<file path="src/rtl/upc_frame_tx.sv">
// upc_frame_tx: serialises a {U,P,C,M} item record as start, 4 data bits, even parity, stop
module upc_frame_tx #(
    parameter int BIT_CYCLES = 4
) (
    input  logic       clk,
    input  logic       reset_n,
    input  logic       in_valid,
    input  logic [2:0] upc,
    input  logic       mark,
    output logic       in_ready,
    output logic       tx,
    output logic       busy,
    output logic       frame_done,
    output logic [7:0] frame_count
);
    typedef enum logic [2:0] {IDLE, START, DATA, PARITY, STOP} state_t;

    localparam logic [7:0] LAST = 8'(BIT_CYCLES - 1);

    state_t     state, state_n;
    logic [7:0] cnt, cnt_n, count_n;
    logic [1:0] idx, idx_n;
    logic [3:0] rec, rec_n;
    logic       tx_n, done_n, last;

    assign last = cnt == LAST;

    // next-state, bit timing and next values of the registered outputs
    always_comb begin
        state_n = state;
        cnt_n   = last ? 8'd0 : cnt + 8'd1;
        idx_n   = idx;
        rec_n   = rec;
        done_n  = 1'b0;
        count_n = frame_count;
        case (state)
            IDLE: begin
                cnt_n = 8'd0;
                if (in_valid && in_ready) begin
                    state_n = START;
                    rec_n   = {upc, mark};
                end
            end
            START:  if (last) state_n = DATA;
            DATA: begin
                if (last) begin
                    idx_n = idx + 2'd1;
                    if (idx == 2'd3) state_n = PARITY;
                end
            end
            PARITY: if (last) state_n = STOP;
            STOP: begin
                if (last) begin
                    state_n = IDLE;
                    done_n  = 1'b1;
                    count_n = frame_count + 8'd1;
                end
            end
            default: state_n = IDLE;
        endcase
        tx_n = (state_n == START)  ? 1'b0 :
               (state_n == DATA)   ? rec_n[~idx_n] :
               (state_n == PARITY) ? ^rec_n : 1'b1;
    end

    // state and output registers with synchronous active-low reset
    always_ff @(posedge clk) begin
        if (!reset_n) begin
            state       <= IDLE;
            cnt         <= 8'd0;
            idx         <= 2'd0;
            rec         <= 4'd0;
            tx          <= 1'b1;
            in_ready    <= 1'b1;
            busy        <= 1'b0;
            frame_done  <= 1'b0;
            frame_count <= 8'd0;
        end else begin
            state       <= state_n;
            cnt         <= cnt_n;
            idx         <= idx_n;
            rec         <= rec_n;
            tx          <= tx_n;
            in_ready    <= state_n == IDLE;
            busy        <= state_n != IDLE;
            frame_done  <= done_n;
            frame_count <= count_n;
        end
    end
endmodule

</file>
<file path="config.mk">
export PLATFORM = asap7
export DESIGN_NAME = upc_frame_tx
export DESIGN_NICKNAME = d
export VERILOG_FILES = /design/src/rtl/upc_frame_tx.sv
export SDC_FILE = /design/constraint.sdc
export NUM_CORES = 1
export LEC_CHECK = 0
export BUFFER_PORTS_ARGS = -buffer_cell BUFx2_ASAP7_75t_R
export CAP_MARGIN = 10
export CORE_UTILIZATION = 35
export CORNER = TC
export CTS_CLUSTER_SIZE = 8
export DETAILED_ROUTE_END_ITERATION = 8
export HOLD_SLACK_MARGIN = 12.0
export SLEW_MARGIN = 10
export SYNTH_ARGS = -nofsm -noshare
export SYNTH_HDL_FRONTEND = slang
export SYNTH_SLANG_ARGS = --single-unit
</file>
<file path="constraint.sdc">
# times in ps, capacitances in fF
create_clock -name clk -period 740 [get_ports clk]
set_clock_uncertainty 15 [all_clocks]
set_input_delay 148 -clock clk [delete_from_list [all_inputs] [get_ports clk]]
set_output_delay 148 -clock clk [all_outputs]
set_load 10 [all_outputs]
</file>
=== Yosys cells after proc, flatten, opt, wreduce, memory -nomap -nowiden ===
Cells that the tools add are included.
Widths: inputs -> output; s select.

* Register bits: 29
* Output and inout bits: 12
* Word-level logic and storage cells: 49

* $add $sub $neg: 3
* Magnitude comparators: 1
* Equal/unequal tests: 9
* Multiplexer cells: 17
* Bitwise logic cells: 2
* Reduce and logical (&&, ||, !) cells: 8

{| class="wikitable"
|+ Operator list
! kind !! count
|-
| $mux 3 || 6
|-
| $add 8x1->8 const B || 2
|-
| $pmux 3 s5 || 1
|-
| $eq 3x2->1 const B || 4
|-
| $eq 8x2->1 const B || 1
|-
| $mux 4 || 2
|-
| $eq 3x1->1 const B || 2
|-
| $logic_not 3->1 || 2
|-
| $mux 1 || 5
|-
| $mux 2 || 2
|-
| $reduce_and 2->1 || 2
|-
| $reduce_xor 4->1 || 1
|-
| $eq 3x3->1 const B || 1
|-
| $lt 2x3->1 const B || 1
|-
| $reduce_bool 3->1 || 1
|-
| $reduce_or 3->1 || 1
|-
| $add 2x1->2 const B || 1
|-
| $bmux 1 s2 || 1
|-
| $eq 2x2->1 const B || 1
|-
| $not 2->2 || 1
|-
| $logic_and 1x1->1 || 1
|-
| $not 1->1 || 1
|}

=== Logic depth before layout (Yosys ltp) ===
Gate-level depths: netlist (run 1).

* Depth in word-level cells: 8
* Mapped depth: 8
* Gate-level depth less buffers: 6

=== Worst setup path after synthesis (run 1) ===
Ideal clock, no wire load.

* Path type: input-to-reg
* Start: input in_valid
* End: register tx
* Setup time: 19.7 ps
* Data arrival time: 305.1 ps
* Data required time: 705.3 ps
* Path slack: 400.2 ps
* Cell stages on the path: 7
* Cell sequence: INVx1 > OR3x1 > BUFx3 > OR3x1 > AND3x1 > AO211x2 > OA31x2

* Longest elaborated chain between the ends: 7
* Elaborated cells between the ends (all ways): 14

{| class="wikitable"
|+ Ends and longest elaborated chain
! element !! line !! RTL
|-
| start: declaration || 7 || <nowiki>input logic in_valid,</nowiki>
|-
| $logic_and 1x1->1 * || 39 || <nowiki>if (in_valid && in_ready) begin</nowiki>
|-
| $mux 3 / $mux 4 (equally long branches) || 39 ||
|-
| $pmux 3 s5 / $mux 4 (equally long branches) || 36 || <nowiki>case (state)</nowiki>
|-
| $eq 3x2->1 (tied with other cells) || 63 || <nowiki>(state_n == PARITY) ? ^rec_n : 1'b1;</nowiki>
|-
| $mux 1 (on tied branches) || 63, 62 ||
|-
| $mux 1 || 62 || <nowiki>(state_n == DATA) ? rec_n[~idx_n] :</nowiki>
|-
| $mux 1 * || 61 || <nowiki>tx_n = (state_n == START) ? 1'b0 :</nowiki>
|-
| end signal: assignment || 83 || <nowiki>tx <= tx_n;</nowiki>
|-
| end: declaration || 11 || <nowiki>output logic tx,</nowiki>
|}

Mark *: on every way between the ends. The rest lies on a longest branch, timed or not. The select of a mux whose other input is x is not followed.
A chain may end at the register's enable or synchronous reset.

=== Final worst setup path (run 1) ===
* Start: register cnt[3]
* End: register frame_count[5]

* Longest elaborated chain between the ends: 2

{| class="wikitable"
|+ Ends and longest elaborated chain
! element !! line !! RTL
|-
| start: declaration || 21 || <nowiki>logic [7:0] cnt, cnt_n, count_n;</nowiki>
|-
| start signal: assignment || 80 || <nowiki>cnt <= cnt_n;</nowiki>
|-
| $eq 8x2->1 || 26 || <nowiki>assign last = cnt == LAST;</nowiki>
|-
| $reduce_and 2->1 (no line) || n/a ||
|-
| end signal: assignment || 87 || <nowiki>frame_count <= count_n;</nowiki>
|-
| end: declaration || 14 || <nowiki>output logic [7:0] frame_count</nowiki>
|}

No other way between the ends.

==> results.sh, run 1 <==
export IMPL_cp_slowest_cell="OR5x1"
export IMPL_ys_top_cells_by_area="DFFHQNx1 (39%), NAND2x1 (5.6%), AND3x1 (4.8%)"
export IMPL_avgRoutedWirePerCell_um=1.40
export IMPL_grt_max_degree=20
export IMPL_setup_tns_final_ps=0
export IMPL_placeableCoreArea_um2=59.2
export IMPL_min_delay_start="cnt[1]"
export IMPL_htree_levels=2
export IMPL_synth_most_common_cell="DFFHQNx1"
export IMPL_ys_seq_area_share_pct=38.9
export IMPL_max_freq_ghz=2.79
export IMPL_die_h_um=9.88
export IMPL_drc=0
export IMPL_yosysTopAreaCell="DFFHQNx1"
export IMPL_first_global_vias=1341
export IMPL_post_layout_nonfiller_instances=238
export IMPL_worstSetupStartpointType="register"
export IMPL_synth_avg_cell_area_um2=0.134
export IMPL_ios=19
export IMPL_vdd_drop_max_mv=1.17
export IMPL_area_growth_pct=16.6
export IMPL_synth_async_reset_ratio_pct=0
export IMPL_final_hold_viol_count=0
export IMPL_p_leak_uw=0.0231
export IMPL_report_final_setup_viol=0
export IMPL_path_max_fanout=13
export IMPL_synth_ff_type="DFFHQNx1"
export IMPL_diodes=0
export IMPL_reg2reg_to="frame_count[5]"
export IMPL_final_min_period_over_clock_period_pct=48.5
export IMPL_gp_congestion=0.505
export IMPL_crit_chain="NAND2x1 -> OR5x1 -> OR2x2 -> OR5x1 -> OAI21x1 -> AND3x2"
export IMPL_synth_top_cell_area_share_pct=38.9
export IMPL_dp_cells=230
export IMPL_arrival_ps=381
export IMPL_slowest_delay_ps=86
export IMPL_finalMaxSlewViolations=0
export IMPL_clkLatencyLatePin_ps=51
export IMPL_endpoint="frame_count[5]"
export IMPL_reg2reg_depth=6
export IMPL_final_cell_area_um2=25.3
export IMPL_path_clk_slew_ps=32
export IMPL_place_area_um2=24.1
export IMPL_route_vias_total=1390
export IMPL_cap_violations=0
export IMPL_post_cts_repair_setup_buffers=0
export IMPL_crit_type="register to register"
export IMPL_r2r_start="cnt[3]"
export IMPL_post_route_min_period_ps=359
export IMPL_p_total_uw=114
export IMPL_drive_gt1_share_pct=37.9
export IMPL_netlist_top_cells_count="DFFHQNx1 (29), INVx1 (18), NAND2x1 (14)"
export IMPL_via_per_inst=5.84
export IMPL_ys_types=32
export IMPL_rsz0062_at_grt="false"
export IMPL_grt_usage_pct=4.51
export IMPL_crit_top_cell="OR5x1"
export IMPL_synth_area_um2=21.7
export IMPL_die_w_um=9.88
export IMPL_cp_startpoint="cnt[3]"
export IMPL_die_area_um2=97.6
export IMPL_numCtsBuffers=5
export IMPL_hold_buffers=0
export IMPL_finalNetCount=188
export IMPL_required_ps=763
export IMPL_grt_first_pass_wirelength_um=573
export IMPL_tightest_slew_ps=103
export IMPL_clock_root_buffer="BUFx2"
export IMPL_slew_headroom_pct=68.0
export IMPL_start_util_pct=36.7
export IMPL_dp_hpwl_um=252
export IMPL_wirelength_um=333
export IMPL_syn_inst=162
export IMPL_dr_pass1_iters=2
export IMPL_io_buffer_count=18
export IMPL_cts_tree="done"
export IMPL_ys_warnings_count=1
export IMPL_overflow=0
export IMPL_hold_path_class="register to register"
export IMPL_r2r_slack_ps=381
export IMPL_crit_path_end_kind="register"
export IMPL_ant_nets=0
export IMPL_p_per_area_nw_per_um2=4490
export IMPL_fin_util_pct=42.8
export IMPL_drt_iter0_drc=18
export IMPL_syn_nets=169
export IMPL_rows=28
export IMPL_cts_resized=0
export IMPL_run_status="finished, final reports clean"
export IMPL_synth_seq_cells=29
export IMPL_cts_sinks=29
export IMPL_cts_max_path_buffers=2
-- how the worst min path moves through the flow --
stage / endpoint / slack (ps) / cells after the start
floorplan: cnt[6] / 53 / 2
global placement: frame_count[5] / 55 / 2
detailed placement: cnt[6] / 56 / 2
CTS: cnt[6] / 55 / 2
global route: cnt[6] / 56 / 2
finish: cnt[2] / 54 / 2
-- cells by family after synthesis --
kind of cell | synth area share (%)
AOI/OAI and AO/OA | 14.2
xor gates and xnor gates | 9.73
buffers and inverters | 6.44
DFF | 38.9
and+or+nand+nor | 30.8
-- worst max-delay path, delay by kind of cell (launching register included) --
kind	cells	cell delay, ps
AND/OR/NAND/NOR	5	238
AO/OA/AOI/OAI	1	18
flip-flops	1	71
-- state kept, by name, indices dropped and copies added, names as in the netlist --
signal / count
state: 3
busy: 1
frame_count: 8
frame_done: 1
in_ready: 1
idx: 2
cnt: 8
rec: 4
tx: 1
-- where the power goes --
| part | internal (uW) | switching (uW) |
|---|---|---|
| logic | 7.61 | 7.61 |
| registers | 48.1 | 1.60 |
| clock network | 31.5 | 17.3 |
-- through the flow --
stage	setup slack, ps	hold slack [ps]
after floorplan	400	52.8
after global placement	350	54.9
after detailed placement	345	55.6
after CTS	382	54.6
after global routing	370	56.2
final	381	53.7
-- metal layers --
layer | routed length [um] | global-route usage [%] | vias to the layer above
M1 | - | - | 581
M2 | 128 | 9.65 | 738
M3 | 163 | 8.32 | 53
M4 | 26 | 2.07 | 18
M5 | 14 | 2.11 | 0
M6 | 0 | 0 | 0
M7 | 0 | 0 | -
-- layout by cell type (no fill, tap or decap), types with 2 or more instances in the layout --
cell      Yosys  final
AND3x1       12     12
XNOR2x1       2      2
OA21x2        2      2
OR5x1         3      3
AO221x1       2      2
XNOR2x2       6      6
OR3x1        11     11
AND2x2        9      9
OA211x2       8      8
AO21x1        4      4
AND4x1        3      3
INVx1        18     18
NAND3x1       2      2
OR2x2         4      4
OAI21x1       6      6
NAND2x1      14     14
AND2x4        2      2
NOR2x1        4      4
DFFHQNx1     29     29
BUFx2         2     23
BUFx10        0      2
AND3x2        2      2
XOR2x2        5      5
-- cell type report --
cell class / count / area [um^2]
Fill cell: 297 / 33.9
Sequential cell: 29 / 8.46
Multi-Input combinational cell: 108 / 11.9
Tap cell: 56 / 1.63
Timing Repair Buffer: 18 / 1.31
Inverter: 19 / 0.846
Clock buffer: 8 / 1.21
No activity file was read; power rests on OpenSTA's default activity.
==> inputs of run 2 (changes only) <==
==> constraint.sdc (replaced) <==
# times in ps, capacitances in fF
create_clock -name clk -period 360 [get_ports clk]
set_clock_uncertainty 15 [all_clocks]
set_input_delay 72 -clock clk [delete_from_list [all_inputs] [get_ports clk]]
set_output_delay 72 -clock clk [all_outputs]
set_load 10 [all_outputs]
==> results.sh, run 2 (synthesis gave the netlist of run 1 again) <==
export IMPL_run_status="finished, final reports clean"
export IMPL_cts_tree="done"
export IMPL_avgRoutedWirePerCell_um=1.37
export IMPL_cts_sinks=29
export IMPL_slew_headroom_pct=68.9
export IMPL_placeableCoreArea_um2=59.2
export IMPL_p_leak_uw=0.0225
export IMPL_grt_max_degree=20
export IMPL_layout_common_cells="DFFHQNx1 (29), BUFx2 (24), INVx1 (18)"
export IMPL_clock_root_buffer="BUFx2"
export IMPL_diodes=0
export IMPL_p_total_uw=186
export IMPL_finalMaxSlewViolations=0
export IMPL_grt_usage_pct=4.40
export IMPL_wirelength_um=328
export IMPL_gp_congestion=0.524
export IMPL_drive_gt1_share_pct=38.6
export IMPL_ant_nets=0
export IMPL_worstSetupStartpointType="register"
export IMPL_required_ps=381
export IMPL_holdWs_ps=41.6
export IMPL_cp_startpoint="cnt[3]"
export IMPL_ios=19
export IMPL_rows=28
export IMPL_vdd_drop_max_mv=1.40
export IMPL_post_route_min_period_ps=325
export IMPL_arrival_ps=346
export IMPL_dp_cells=233
export IMPL_post_layout_nonfiller_instances=240
export IMPL_tightest_slew_ps=99.7
export IMPL_setup_tns_final_ps=0
export IMPL_max_freq_ghz=3.08
export IMPL_hold_buffers=0
export IMPL_die_w_um=9.88
export IMPL_die_h_um=9.88
export IMPL_post_cts_repair_setup_buffers=0
export IMPL_dr_pass1_iters=2
export IMPL_via_per_inst=5.76
export IMPL_io_buffer_count=18
export IMPL_clkLatencyLatePin_ps=48
export IMPL_area_growth_pct=14.8
export IMPL_reg2reg_to="frame_count[5]"
export IMPL_finalNetCount=191
export IMPL_final_hold_viol_count=0
export IMPL_start_util_pct=36.7
export IMPL_path_max_fanout=6
export IMPL_drt_iter0_drc=20
export IMPL_route_vias_total=1383
export IMPL_htree_levels=2
export IMPL_dp_hpwl_um=253
export IMPL_rsz0062_at_grt="false"
export IMPL_crit_type="register to register"
export IMPL_overflow=0
export IMPL_r2r_slack_ps=35
export IMPL_drc=0
export IMPL_hold_path_class="primary input to register"
export IMPL_r2r_start="cnt[3]"
export IMPL_crit_path_end_kind="register"
export IMPL_cap_violations=0
export IMPL_cts_resized=0
export IMPL_endpoint="frame_count[5]"
export IMPL_p_per_area_nw_per_um2=7460
export IMPL_grt_first_pass_wirelength_um=559
export IMPL_path_clk_slew_ps=26
export IMPL_die_area_um2=97.6
export IMPL_fin_util_pct=42.1
export IMPL_reg_top3="cnt (8), frame_count (8), rec (4)"
export IMPL_first_global_vias=1346
export IMPL_report_final_setup_viol=0
export IMPL_numCtsBuffers=5
export IMPL_layout_commonest_cell="DFFHQNx1"
export IMPL_reg2reg_depth=6
export IMPL_final_min_period_over_clock_period_pct=90.3
export IMPL_cts_max_path_buffers=2
run 2: cell types whose count changed in the layout (fill, tap and decap cells not counted):
cell,change
BUFx3,+3
BUFx4f,+1
BUFx2,+1
BUFx10,-2
BUFx24,-1
run 2: through the flow:
| stage | setup slack (ps) | instance area (um^2) |
|---|---|---|
| 3_5_place_dp | 35.3 | 24.4 |
| 3_3_place_gp | 39.8 | 24.4 |
| 6_report | 34.8 | 24.9 |
| 4_1_cts | 35.3 | 24.9 |
| 2_1_floorplan | 55.9 | 21.7 |
| 5_1_grt | 26.1 | 24.9 |
run 2: routing by layer:
| metal | vias to the layer above | wire length [um] | GRT usage (%) |
|---|---|---|---|
| M6 | 0 | 0 | 0 |
| M5 | 0 | 14 | 2.20 |
| M4 | 17 | 23 | 1.98 |
| M3 | 50 | 158 | 8.35 |
| M2 | 730 | 131 | 9.05 |
| M1 | 586 | - | - |
| M7 | - | 0 | 0 |
run 2: final cells by class:
type,instances,area (um^2)
clock buffer,7,0.554
fill,299,34.2
inverter,19,0.846
multi-input combinational,108,11.9
sequential,29,8.46
tap,56,1.63
timing repair buffer,21,1.57
run 2: report_power, final:
part / total [uW] / switching [uW] / leakage, uW / internal (uW)
logic: 32.5 / 16.4 / 0.0155 / 16.1
clock network: 52.1 / 30.2 / 0.000546 / 21.9
registers: 101 / 2.43 / 0.00640 / 98.9
run 2: critical path: stages, from the launching register on:
cell and delay (ps):
DFFHQNx1 68, NAND2x1 13, OR5x1 67, OR2x2 39, OR5x1 63, OAI21x1 17
AND3x2 29
run 2: worst min-delay path by stage:
stage	from	depth (start not counted)	to
2_1_floorplan	cnt[6]	2	cnt[6]
3_3_place_gp	frame_count[7]	2	frame_count[7]
3_5_place_dp	frame_count[5]	2	frame_count[5]
4_1_cts	mark	2	rec[0]
5_1_grt	mark	2	rec[0]
6_report	mark	2	rec[0]
==> inputs of run 3 (changes only) <==
--- a/config.mk
+++ b/config.mk
@@ -7,11 +7,12 @@
 export LEC_CHECK = 0
 export BUFFER_PORTS_ARGS = -buffer_cell BUFx2_ASAP7_75t_R
 export CAP_MARGIN = 10
-export CORE_UTILIZATION = 35
+export CORE_UTILIZATION = 40
 export CORNER = TC
 export CTS_CLUSTER_SIZE = 8
 export DETAILED_ROUTE_END_ITERATION = 8
 export HOLD_SLACK_MARGIN = 12.0
+export PLACE_DENSITY_LB_ADDON = 0.05
 export SLEW_MARGIN = 10
 export SYNTH_ARGS = -nofsm -noshare
 export SYNTH_HDL_FRONTEND = slang
==> results.sh, run 3 (synthesis gave the netlist of run 1 again) <==
export IMPL_htree_levels=2
export IMPL_max_freq_ghz=3.17
export IMPL_cp_slowest_cell="DFFHQNx1"
export IMPL_rsz0062_at_grt="false"
export IMPL_cts_sinks=29
export IMPL_area_growth_pct=14.9
export IMPL_p_total_uw=187
export IMPL_first_global_vias=1311
export IMPL_arrival_ps=338
export IMPL_seqCellArea_um2=8.46
export IMPL_post_cts_repair_setup_buffers=0
export IMPL_final_min_period_over_clock_period_pct=87.7
export IMPL_crit_cells=7
export IMPL_p_per_area_nw_per_um2=7500
export IMPL_hold_path_class="primary input to register"
export IMPL_clock_root_buffer="BUFx2"
export IMPL_reg2reg_to="tx"
export IMPL_cpLargestDelayFamily="simple AND/OR/NAND/NOR gates"
export IMPL_endpoint="tx"
export IMPL_clkLatencyLatePin_ps=49
export IMPL_dr_pass1_iters=4
export IMPL_die_area_um2=87.8
export IMPL_slew_headroom_pct=69.8
export IMPL_final_hold_viol_count=0
export IMPL_die_h_um=9.37
export IMPL_wirelength_um=349
export IMPL_path_max_fanout=6
export IMPL_path_clk_slew_ps=27
export IMPL_hold_buffers=0
export IMPL_overflow=0
export IMPL_seqPwrFrac_pct=54.1
export IMPL_reg_top3="cnt (8), frame_count (8), rec (4)"
export IMPL_layout_commonest_cell="DFFHQNx1"
export IMPL_run_status="finished, final reports clean"
export IMPL_grt_max_degree=20
export IMPL_crit_type="register to register"
export IMPL_tightest_slew_ps=96.6
export IMPL_diodes=0
export IMPL_r2r_start="cnt[3]"
export IMPL_cts_resized=0
export IMPL_drt_iter0_drc=24
export IMPL_p_clk_share_pct=28.4
export IMPL_die_w_um=9.37
export IMPL_cap_violations=0
export IMPL_report_final_setup_viol=0
export IMPL_io_buffer_count=18
export IMPL_dp_cells=232
export IMPL_cts_tree="done"
export IMPL_ant_nets=0
export IMPL_crit_chain="NAND2x1 -> OR5x1 -> BUFx3 -> NOR2x1 -> AO221x1 -> AO211x2 -> OA31x2"
export IMPL_top_layer="M5"
export IMPL_r2r_slack_ps=44
export IMPL_start_util_pct=40.6
export IMPL_vdd_drop_max_mv=1.58
export IMPL_grt_usage_pct=5.12
export IMPL_reg2reg_depth=7
export IMPL_drc=0
export IMPL_rows=27
export IMPL_placeableCoreArea_um2=53.5
export IMPL_comb_power_share_pct=17.6
export IMPL_multi_input_area_um2=11.9
export IMPL_ios=19
export IMPL_n_fill_cell=286
export IMPL_p_switching_uw=50.4
export IMPL_worstSetupStartpointType="register"
export IMPL_required_ps=382
export IMPL_slowest_delay_ps=69
export IMPL_swShare_pct=26.9
export IMPL_finalMaxSlewViolations=0
export IMPL_drive_gt1_share_pct=38.9
export IMPL_grt_first_pass_wirelength_um=567
export IMPL_crit_path_end_kind="register"
export IMPL_via_per_inst=5.93
export IMPL_route_vias_total=1418
export IMPL_layout_common_cells="DFFHQNx1 (29), BUFx2 (24), INVx1 (18)"
export IMPL_post_route_min_period_ps=316
export IMPL_p_leak_uw=0.0227
export IMPL_post_layout_nonfiller_instances=239
export IMPL_cts_max_path_buffers=2
export IMPL_avgRoutedWirePerCell_um=1.46
export IMPL_drt_m2_wl_um=149
export IMPL_dp_hpwl_um=262
export IMPL_place_area_um2=24.4
export IMPL_wl_m4_um=24
export IMPL_finalNetCount=192
export IMPL_wl_m3_um=161
export IMPL_gp_congestion=0.532
export IMPL_numCtsBuffers=5
export IMPL_p_int_uw=137
export IMPL_final_cell_area_um2=25.0
export IMPL_holdWs_ps=42.1
export IMPL_cp_startpoint="cnt[3]"
export IMPL_setup_tns_final_ps=0
export IMPL_timing_critical_path_buf_inv=1
run 3: changes by cell type in the layout (fill, tap and decap cells not counted), sizes merged:
cell,before,now
BUF,28,29
run 3: power by group through the flow:
stage	clock [uW]	sequential [uW]	combinational, uW
2_1_floorplan	0	105	28.9
3_3_place_gp	0	105	32.8
3_5_place_dp	0	105	32.8
4_1_cts	54.0	101	33.0
5_1_grt	56.7	101	34.5
6_report	53.1	101	32.9
run 3: worst min-delay path by stage:
stage	start	to	slack, ps	cells past startpoint
finish	mark	rec[0]	42	2
global route	upc[1]	rec[2]	39	2
CTS	upc[1]	rec[2]	40	2
detailed placement	cnt[6]	cnt[6]	55	2
global placement	cnt[6]	cnt[6]	55	2
floorplan	cnt[6]	cnt[6]	53	2
run 3: stage by stage:
stage                     utilization [%]  setup slack, ps
after detailed placement             45.6             43.4
after global routing                 46.7             36.3
after global placement               45.6             42.2
after floorplan                         -             55.9
final                                46.7             44.3
after CTS                            46.7             44.0
run 3: per-layer routing:
| layer | up-vias | track usage, % |
|---|---|---|
| M6 | 0 | 0 |
| M4 | 16 | 2.02 |
| M3 | 71 | 9.37 |
| M5 | 0 | 2.40 |
| M2 | 743 | 11.3 |
| M7 | - | 0 |
| M1 | 588 | - |
run 3: area by class of cell:
cell class	instances	share of cell area (%)
clock buffer	7	2.22
timing repair buffer	22	6.66
inverter	19	3.39
tap	54	6.30
multi-input combinational	108	47.6
sequential	29	33.9
run 3: worst register-to-register path: cells and delay by family (launching register included):
family,cells,stage delay [ps]
compound gates,3,90
flops,1,69
simple gates,3,97
buf+inv,1,33
